`config.mk`:
```
export PLATFORM = ihp-sg13g2
export DESIGN_NAME = pipe_ctrl
export DESIGN_NICKNAME = d
export VERILOG_FILES = /design/src/rtl/pipe_ctrl_pkg.sv /design/src/rtl/pipe_ctrl_hazard_detect.sv /design/src/rtl/pipe_ctrl.sv
export SDC_FILE = /design/constraint.sdc
export NUM_CORES = 1
export LEC_CHECK = 0
export BUFFER_PORTS_ARGS = -buffer_cell sg13g2_buf_1
export CAP_MARGIN = 0
export CELL_PAD_IN_SITES_DETAIL_PLACEMENT = 0
export CELL_PAD_IN_SITES_GLOBAL_PLACEMENT = 2
export CORE_AREA = 20 20 131 134
export DETAILED_ROUTE_END_ITERATION = 7
export DIE_AREA = 0 0 151 154
export PLACE_DENSITY_LB_ADDON = 0.1
export SYNTH_ARGS = -nofsm -noshare
export SYNTH_HDL_FRONTEND = slang
export SYNTH_SLANG_ARGS = --single-unit
```
`constraint.sdc`:
```
create_clock -name clk -period 1.85 [get_ports clk]
set_clock_uncertainty 0.1 [all_clocks]
set_input_delay 0.185 -clock clk [delete_from_list [all_inputs] [get_ports clk]]
set_output_delay 0.185 -clock clk [all_outputs]
set_load 0.02 [all_outputs]
```
`src/rtl/pipe_ctrl_pkg.sv`:
```
// Shared constants and types for the pipeline sequencing controller.
package pipe_ctrl_pkg;

   // Stall vector bit positions, one per pipeline register.
   localparam int unsigned STALL_PC  = 0;
   localparam int unsigned STALL_IF  = 1;
   localparam int unsigned STALL_ID  = 2;
   localparam int unsigned STALL_EX  = 3;
   localparam int unsigned STALL_MEM = 4;
   localparam int unsigned STALL_WB  = 5;

   // Stall vector encodings: freeze pc..id for load-use, pc..ex for multi-cycle.
   localparam logic [5:0] STALL_NONE = 6'b000000;
   localparam logic [5:0] STALL_LU   = 6'b000111;
   localparam logic [5:0] STALL_MC   = 6'b001111;

   // Controller states.
   typedef enum logic {
      ST_IDLE = 1'b0,
      ST_BUSY = 1'b1
   } state_e;

endpackage : pipe_ctrl_pkg

```
`src/rtl/pipe_ctrl_hazard_detect.sv`:
```
// Load-use hazard detection: a load in ex whose destination is read by decode
// cannot be forwarded in time. Register $0 never creates a hazard.
module pipe_ctrl_hazard_detect (
   input  logic       id_re1_i,
   input  logic [4:0] id_raddr1_i,
   input  logic       id_re2_i,
   input  logic [4:0] id_raddr2_i,
   input  logic       ex_is_load_i,
   input  logic [4:0] ex_waddr_i,
   output logic       lu_o
);

   logic hit1;
   logic hit2;

   // Compare each enabled decode read port against the ex load destination.
   always_comb begin
      hit1 = id_re1_i && (id_raddr1_i == ex_waddr_i);
      hit2 = id_re2_i && (id_raddr2_i == ex_waddr_i);
      lu_o = ex_is_load_i && (hit1 || hit2) && (ex_waddr_i != 5'd0);
   end

endmodule : pipe_ctrl_hazard_detect

```
`src/rtl/pipe_ctrl.sv`:
```
// Pipeline sequencing controller: load-use stalls, multi-cycle execute
// sequencing, flush handling and a saturating stall-cycle counter.
module pipe_ctrl
   import pipe_ctrl_pkg::*;
#(
   parameter int unsigned CNT_W  = 6,
   parameter int unsigned PERF_W = 32
) (
   input  logic              clk,
   input  logic              rst,
   input  logic              id_re1_i,
   input  logic [4:0]        id_raddr1_i,
   input  logic              id_re2_i,
   input  logic [4:0]        id_raddr2_i,
   input  logic              ex_is_load_i,
   input  logic [4:0]        ex_waddr_i,
   input  logic              ex_mc_start_i,
   input  logic [CNT_W-1:0]  ex_mc_cycles_i,
   input  logic              flush_req_i,
   output logic [5:0]        stall_o,
   output logic              flush_o,
   output logic              mc_busy_o,
   output logic              mc_last_o,
   output logic [CNT_W-1:0]  mc_cnt_o,
   output logic [PERF_W-1:0] stall_cnt_o
);

   state_e            state_q, state_d;
   logic [CNT_W-1:0]  cnt_q, cnt_d;
   logic [PERF_W-1:0] stall_cnt_q, stall_cnt_d;
   logic              lu;

   pipe_ctrl_hazard_detect u_hazard_detect (
      .id_re1_i     (id_re1_i),
      .id_raddr1_i  (id_raddr1_i),
      .id_re2_i     (id_re2_i),
      .id_raddr2_i  (id_raddr2_i),
      .ex_is_load_i (ex_is_load_i),
      .ex_waddr_i   (ex_waddr_i),
      .lu_o         (lu)
   );

   // Next-state and combinational outputs; priority flush > multi-cycle > load-use.
   always_comb begin
      state_d   = state_q;
      cnt_d     = cnt_q;
      stall_o   = STALL_NONE;
      flush_o   = 1'b0;
      mc_busy_o = 1'b0;
      mc_last_o = 1'b0;
      case (state_q)
         ST_IDLE: begin
            if (flush_req_i) begin
               flush_o = 1'b1;
            end else if (ex_mc_start_i && (ex_mc_cycles_i >= CNT_W'(2))) begin
               stall_o   = STALL_MC;
               mc_busy_o = 1'b1;
               cnt_d     = ex_mc_cycles_i - CNT_W'(1);
               state_d   = ST_BUSY;
            end else if (lu) begin
               stall_o = STALL_LU;
            end
         end
         ST_BUSY: begin
            mc_busy_o = 1'b1;
            if (flush_req_i) begin
               flush_o = 1'b1;
               cnt_d   = '0;
               state_d = ST_IDLE;
            end else if (cnt_q > CNT_W'(1)) begin
               stall_o = STALL_MC;
               cnt_d   = cnt_q - CNT_W'(1);
            end else begin
               mc_last_o = 1'b1;
               cnt_d     = '0;
               state_d   = ST_IDLE;
            end
         end
         default: begin
            state_d = ST_IDLE;
            cnt_d   = '0;
         end
      endcase
      // While reset is held every output reads zero, even the combinational ones.
      if (!rst) begin
         stall_o   = STALL_NONE;
         flush_o   = 1'b0;
         mc_busy_o = 1'b0;
         mc_last_o = 1'b0;
      end
   end

   // Saturating count of cycles with any stall bit set.
   always_comb begin
      stall_cnt_d = stall_cnt_q;
      if ((stall_o != STALL_NONE) && (stall_cnt_q != '1)) begin
         stall_cnt_d = stall_cnt_q + PERF_W'(1);
      end
   end

   // State, down-counter and performance counter registers.
   always_ff @(posedge clk or negedge rst) begin
      if (!rst) begin
         state_q     <= ST_IDLE;
         cnt_q       <= '0;
         stall_cnt_q <= '0;
      end else begin
         state_q     <= state_d;
         cnt_q       <= cnt_d;
         stall_cnt_q <= stall_cnt_d;
      end
   end

   assign mc_cnt_o    = cnt_q;
   assign stall_cnt_o = stall_cnt_q;

endmodule : pipe_ctrl

```
==> results of run 1 <==
cell usage after synthesis, drive strengths merged, types with 5 or more instances:
cell type  number
nor2           10
nand2          12
buf             9
and3            5
and4            5
nand2b          5
nor2b           5
nor4            9
inv             7
o21ai           9
xnor2          33
and2           13
dfrbpq         39
xor2           12
nand3          19
a21oi          14
nand4          20
stage by stage:
step	cell area (µm²)	total power, mW	instances	hold WS, ns
2_1_floorplan	4070	1.57	238	0.182
3_3_place_gp	4620	1.72	316	0.180
3_5_place_dp	4620	1.71	316	0.182
4_1_cts	4750	2.09	326	0.146
5_1_grt	4760	2.18	326	0.177
6_report	4760	2.07	326	0.159
kinds of logic (layout without fill, tap and decap cells):
group | after synthesis | count (layout) | share of synthesized area
other cells | 1 | 2 | 0.00179
flops | 39 | 39 | 0.471
compound gates | 27 | 27 | 0.0644
xor+xnor | 45 | 45 | 0.161
mux | 2 | 2 | 0.00894
buf+inv | 16 | 104 | 0.0300
simple gates | 107 | 107 | 0.263
what timing repair did:
action                                  4_1_cts  5_1_grt
hold endpoints to repair                      0        0
hold buffers                                  0        0
endpoints found under the setup margin        0        3
gates resized for setup                       0        1
registers in the layout (all words and copies together), names as in the netlist:
| register | count |
|---|---|
| mc_cnt_o | 6 |
| stall_cnt_o | 32 |
| state_q | 1 |
layout make-up:
class	instances	area, µm²	area share
timing repair buffer	87	633	0.133
tie	2	14.5	0.00305
sequential	39	1910	0.401
inverter	7	38.1	0.00800
clock inverter	1	5.44	0.00114
clock buffer	9	131	0.0274
multi-input combinational	181	2030	0.426
worst register-to-register path: stages (launching register included):
cell	delay [ns]
dfrbpq_1	0.23
and4_1	0.20
and3_1	0.21
nand4_1	0.24
nor2_2	0.21
nand4_1	0.18
mux2_1	0.16
power by group:
group | total, mW | internal [mW] | switching, mW
clock | 0.370 | 0.180 | 0.190
sequential | 1.34 | 1.26 | 0.0793
combinational | 0.364 | 0.144 | 0.220
layer usage:
metal / track usage / part of all wire / vias up
Metal2: 0.139 / 0.58 / 827
Metal3: 0.0828 / 0.41 / 12
Metal4: 0 / 0.0087 / 0
Metal5: 0 / 0 / -
Metal1: - / - / 1045
cell usage in the layout (no fill, tap or decap):
master and n:
o21ai_1 9, mux2_1 2, and4_2 2, and2_1 13, nand4_1 20, nand3_1 19
a22oi_1 1, tielo 2, nor2b_1 4, nor2_1 9, nor4_1 6, nor2_2 1
xnor2_1 33, a21oi_1 14, buf_2 1, dfrbpq_1 39, buf_1 86, and3_1 5
nand2_1 12, a21o_1 1, nand3b_1 2, buf_4 9, xor2_1 12, nor2b_2 1
and4_1 3, a221oi_1 2, nand2b_1 5, nor4_2 3, nor3_1 2, inv_1 8
path summary, 6_finish.rpt:
path                                      from         endpoint  slack, ns
worst min register to register  stall_cnt_o[3]   stall_cnt_o[3]       0.19
min in group asynchronous                  rst  stall_cnt_o[21]       0.30
worst max register to register  stall_cnt_o[1]  stall_cnt_o[30]       0.20
worst min-delay path               flush_req_i      mc_cnt_o[2]       0.16
max in group asynchronous                  rst  stall_cnt_o[22]       0.79
worst max-delay path            stall_cnt_o[1]  stall_cnt_o[30]       0.20
==> metrics, run 1 <==
status=finished clean; FMAX=607 MHz; largest area contributor in the netlist=dfrbpq_1; Seq/Total Area, Yosys=0.471; WP buf/inv=0; DR vias=1884; top-area cell type share of the netlist area=0.471; GRT Total Usage=0.0541; cell family with most CP delay=simple AND/OR/NAND/NOR gates; first-pass GRT wire length=13.9 mm; Synth area leaders=dfrbpq_1 47%, xnor2_1 12%, nand4_1 5.4%, xor2_1 4.3%, nand3_1 4.2%; Filler Cell Count=793; Setup TNS=0 ns; static leakage power=471 nW; TritonCTS clock tree=built; power density cells=435 mW/mm²; die area=0.0233 mm²; routability congestion estimate=0.489; vias in the first global route=2074; TritonCTS Buffers=9; final worst setup slack=0.203 ns; initial antenna violation count=0; Crit. path cell count=6; largest net degree at the start of global routing=9; Port Buf Inserts=72; measured slew at the worst slew-check pin=0.296 ns; Max-slew headroom=0.882; Final Cycle Share=0.890; Worst Hold Class=input port to flop; wire length on Metal3=3.66 mm; WL/cell=27.4 µm; DR vias/cell=5.78; final net count=355; antenna cells=0; #FFs+latches synth=39; CP Launch Type=flop; final slew viol count=0; Post-Route WL=8.92 mm; Mapped Area=0.00406 mm²; clk sinks=39; post-place setup slack=0.144 ns; postcts setup bufs=0; Worst Path Arrival=1.66 ns; DR WL Metal4=78 µm; Finished Core Util=0.394; grt ovf=0; CP peak stage delay=0.24 ns; endpoint class of the critical path=flop; wl on Metal2=5.18 mm; max-fanout violation count=0; max-cap violations=0; drc violations=0; Pre-antenna DRT Iters=4; die height=154 µm; RSZ-0062 raised after global routing=no; reg2reg path depth=6; initial core utilization=0.335; initial detailed-routing violation count=52; # rows=29; Crit path top cell by count=nand4_1; clock slew at reported path FFs=0.04 ns; Die W=151 µm; Syn Inst Count=237; IO Count=75; CP max FO=7; DP Wirelength=7.24 mm; Max IR drop VDD=0.00920 V; count of unique library cells instantiated by Yosys=30; Fin. Hold Viols=0; Worst path slowest cell=nand4_1; Avg Inst Size Synth=17.1 µm²; WS Path Type=flop to flop; CP cell instances=and4_1 -> and3_1 -> nand4_1 -> nor2_2 -> nand4_1 -> mux2_1; hold path cells=4; Skew-Pair Late Insertion Delay=0.23 ns; share of cells above drive strength 1=0.0521; CTS root buffer=buf_4; Core ar.=0.0121 mm²; Final Setup Violations=0; tap cells=0; P&R area growth vs syn=17.3%; clock tree buffer depth=2; Tmin final=1.65 ns; Most used DFF post-synth=dfrbpq_1; H-tree depth=3; Required @ worst endpoint=1.86 ns; post-route ant nets=0; synth warn=1
Power figures use the tool's default switching activity.
==> inputs of run 2 (changes only) <==
Settings changed: BUFFER_PORTS_ARGS -buffer_cell sg13g2_buf_1 to not set, CORE_AREA 20 20 131 134 to 18 18 122 125, DIE_AREA 0 0 151 154 to 0 0 140 143, DONT_BUFFER_PORTS set to 1, SYNTH_HIERARCHICAL set to 1.
==> metrics, run 2 <==
status=finished clean; clock power share=0.172 (-0.007); GRT Total Usage=0.0590 (+0.00489); Die W=140 µm (-7.3%); post-route ant nets=0 (unchanged); final net count=307 (-14%); worst r2r src=stall_cnt_o[0]; Hold Crit Endpoint=mc_cnt_o[0]; measured slew at the worst slew-check pin=0.346 ns (+0.0505 ns); Avg Inst Size Synth=16.6 µm² (-3.4%); max-cap violations=0 (unchanged); combinational share of power=0.169 (-0.007); Port Buf Inserts=0 (-100%); Tmin final=1.61 ns (-0.0364 ns); DP Wirelength=6.22 mm (-14%); Syn Inst Count=246 (+3.8%); Finished Layout Cells=278 (-15%); CP max FO=8 (+1); largest net degree at the start of global routing=40 (+31); WL/cell=29.7 µm (+8.4%); Placed Instances=259 (-18%); WS Path Type=input port to primary output; wire length on Metal3=3.49 mm (-4.8%); reg2reg path depth=5 (-1); Required @ worst endpoint=1.56 ns (-0.30 ns); Most used DFF post-synth=dfrbpq_1; H-tree depth=3 (unchanged); postcts setup bufs=0 (unchanged); Core ar.=0.0110 mm² (-9.3%); share of cells above drive strength 1=0.0683 (+0.0162); top-area cell type share of the netlist area=0.469 (-0.00147); DR vias/cell=6.50 (+13%); IO Count=75 (unchanged); die area=0.0200 mm² (-14%); FMAX=621 MHz (+2.3%); clock tree buffer depth=2 (unchanged); #FFs+latches synth=39 (unchanged); initial detailed-routing violation count=117 (+130%); vias in the first global route=1855 (-11%); TritonCTS clock tree=built; initial antenna violation count=0 (unchanged); drc violations=0 (unchanged); Skew-Pair Late Insertion Delay=0.23 ns (about the same); TritonCTS Buffers=9 (unchanged); wl on Metal2=4.63 mm (-11%); hold path cells=3 (-1); switching part of the total=0.248 (+0.0117); Setup TNS=0 ns (unchanged); commonest non-fill, non-tap cell in the layout=dfrbpq_1; Psw=0.533 mW (+9.0%); Synth top cells by count=39 x dfrbpq_1, 23 x xor2_1, 19 x xnor2_1; min-delay src=ex_mc_cycles_i[0]; reg2reg setup slack=0.25 ns (+0.05 ns); tap cells=0 (unchanged); Final Cycle Share=0.871 (-0.0197); Final Setup Violations=0 (unchanged); count of unique library cells instantiated by Yosys=28 (-6.7%); CTS root buffer=buf_4; Synth area leaders=dfrbpq_1 47%, xor2_1 8.2%, xnor2_1 6.8%, nand4_1 4.0%, nand3_1 3.1%; Mapped Area=0.00407 mm² (+0.31%); count leader, synth=dfrbpq_1; first-pass GRT wire length=12.8 mm (-7.5%); clock slew at reported path FFs=0.04 ns (about the same); Post-Route WL=8.25 mm (-7.5%); DR WL Metal4=120 µm (+54%); clk sinks=39 (unchanged); Fin. Hold Viols=0 (unchanged); synth warn=4 (+3); antenna cells=0 (unchanged); RSZ-0062 raised after global routing=no; grt ovf=0 (unchanged); largest area contributor in the netlist=dfrbpq_1; Max IR drop VDD=0.00509 V (-45%); Flop pwr share=0.659 (+0.014); Internal Pwr Total=1.62 mW (+2.3%); P&R area growth vs syn=8.38%; most frequent cells in the layout=39 x dfrbpq_1, 27 x buf_1, 23 x xor2_1; static leakage power=422 nW (-10%); top layer in use=Metal5; reg-to-reg endpoint=stall_cnt_o[23]; initial core utilization=0.371 (+0.0356); die height=143 µm (-7.1%); Worst Hold Class=input port to flop; Max-slew headroom=0.862 (-0.0201); # rows=28 (-3.4%); Seq/Total Area, Yosys=0.469 (-0.00147); Filler Cell Count=703 (-11%); CP Launch Type=input port; power density cells=487 mW/mm² (+12%); Pre-antenna DRT Iters=4 (unchanged); final slew viol count=0 (unchanged); max reg flops=32 (unchanged); Worst Path Arrival=1.33 ns (-0.33 ns); crit path from=ex_waddr_i[1]; max-fanout violation count=0 (unchanged); routability congestion estimate=0.473 (-3.4%); endpoint class of the critical path=primary output; DR vias=1808 (-4.0%)
run 2: changes by cell type after synthesis, sizes merged, moves of 4 or more:
| cell | delta |
|---|---|
| inv | +10 |
| nor4 | +4 |
| o21ai | +4 |
| and2 | -7 |
| nand3 | -5 |
| nand4 | -5 |
| xnor2 | -14 |
| xor2 | +11 |
| nor3 | +14 |
run 2: area by class of cell:
class / instances / area [µm²] / area share
Timing Repair Buffer: 30 / 252 / 0.0572
Tie cell: 2 / 14.5 / 0.00329
Clock buffer: 9 / 131 / 0.0296
Sequential cell: 39 / 1910 / 0.433
Multi-Input combinational cell: 180 / 2000 / 0.454
Clock inverter: 1 / 5.44 / 0.00123
Inverter: 17 / 94.3 / 0.0214
run 2: worst max path at each step:
stage                            to  slack [ns]
floorplan            stall_cnt_o[3]        0.21
global placement    stall_cnt_o[30]        0.18
detailed placement       stall_o[2]        0.16
CTS                      stall_o[2]        0.11
global route             stall_o[1]        0.02
finish                   stall_o[2]        0.24
run 2: cells by family (layout without fill, tap and decap cells):
logic type             count (synthesis)  in the layout  synth area share
buffers and inverters                 26             57            0.0392
AO/OA/AOI/OAI                         28             28            0.0646
multiplexers                           2              2           0.00891
AND/OR/NAND/NOR                      108            108             0.266
other                                  1              2           0.00178
flip-flops                            39             39             0.469
XOR/XNOR                              42             42             0.150
run 2: power by group through the flow:
stage	Sequential (mW)	Clock, mW	Combinational [mW]
final	1.42	0.370	0.363
after global routing	1.44	0.423	0.413
after CTS	1.42	0.387	0.361
after detailed placement	1.43	0	0.345
after global placement	1.44	0	0.347
after floorplan	1.44	0	0.233
run 2: repair_timing:
item,in CTS,in global routing
hold buffers,2,0
endpoints found under the setup margin,0,2
hold endpoints to repair,40,0
resized for setup,0,2
run 2: metrics by stage:
stage / utilization / worst slack (ns) / total power, mW / hold slack, ns / instance area (µm²)
2_1_floorplan: - / 0.208 / 1.67 / 0.182 / 4080
3_3_place_gp: 0.381 / 0.180 / 1.78 / 0.200 / 4180
3_5_place_dp: 0.381 / 0.158 / 1.78 / 0.202 / 4180
4_1_cts: 0.396 / 0.110 / 2.17 / 0.00357 / 4350
5_1_grt: 0.402 / 0.0173 / 2.28 / 0.00767 / 4410
6_report: 0.402 / 0.239 / 2.15 / 0.0138 / 4410
run 2: worst max-delay path: stages:
cell and delay, ns:
xor2_1 0.10, nor4_2 0.14, nand3_1 0.10, a21oi_1 0.11
nor4_1 0.06, a21oi_1 0.14, nand2_1 0.11, inv_2 0.10
buf_8 0.10, buf_1 0.17
run 2: metal layers:
| metal | vias to the layer above | track usage |
|---|---|---|
| Metal5 | - | 0 |
| Metal3 | 30 | 0.0880 |
| Metal2 | 826 | 0.158 |
| Metal4 | 2 | 0 |
| Metal1 | 950 | - |
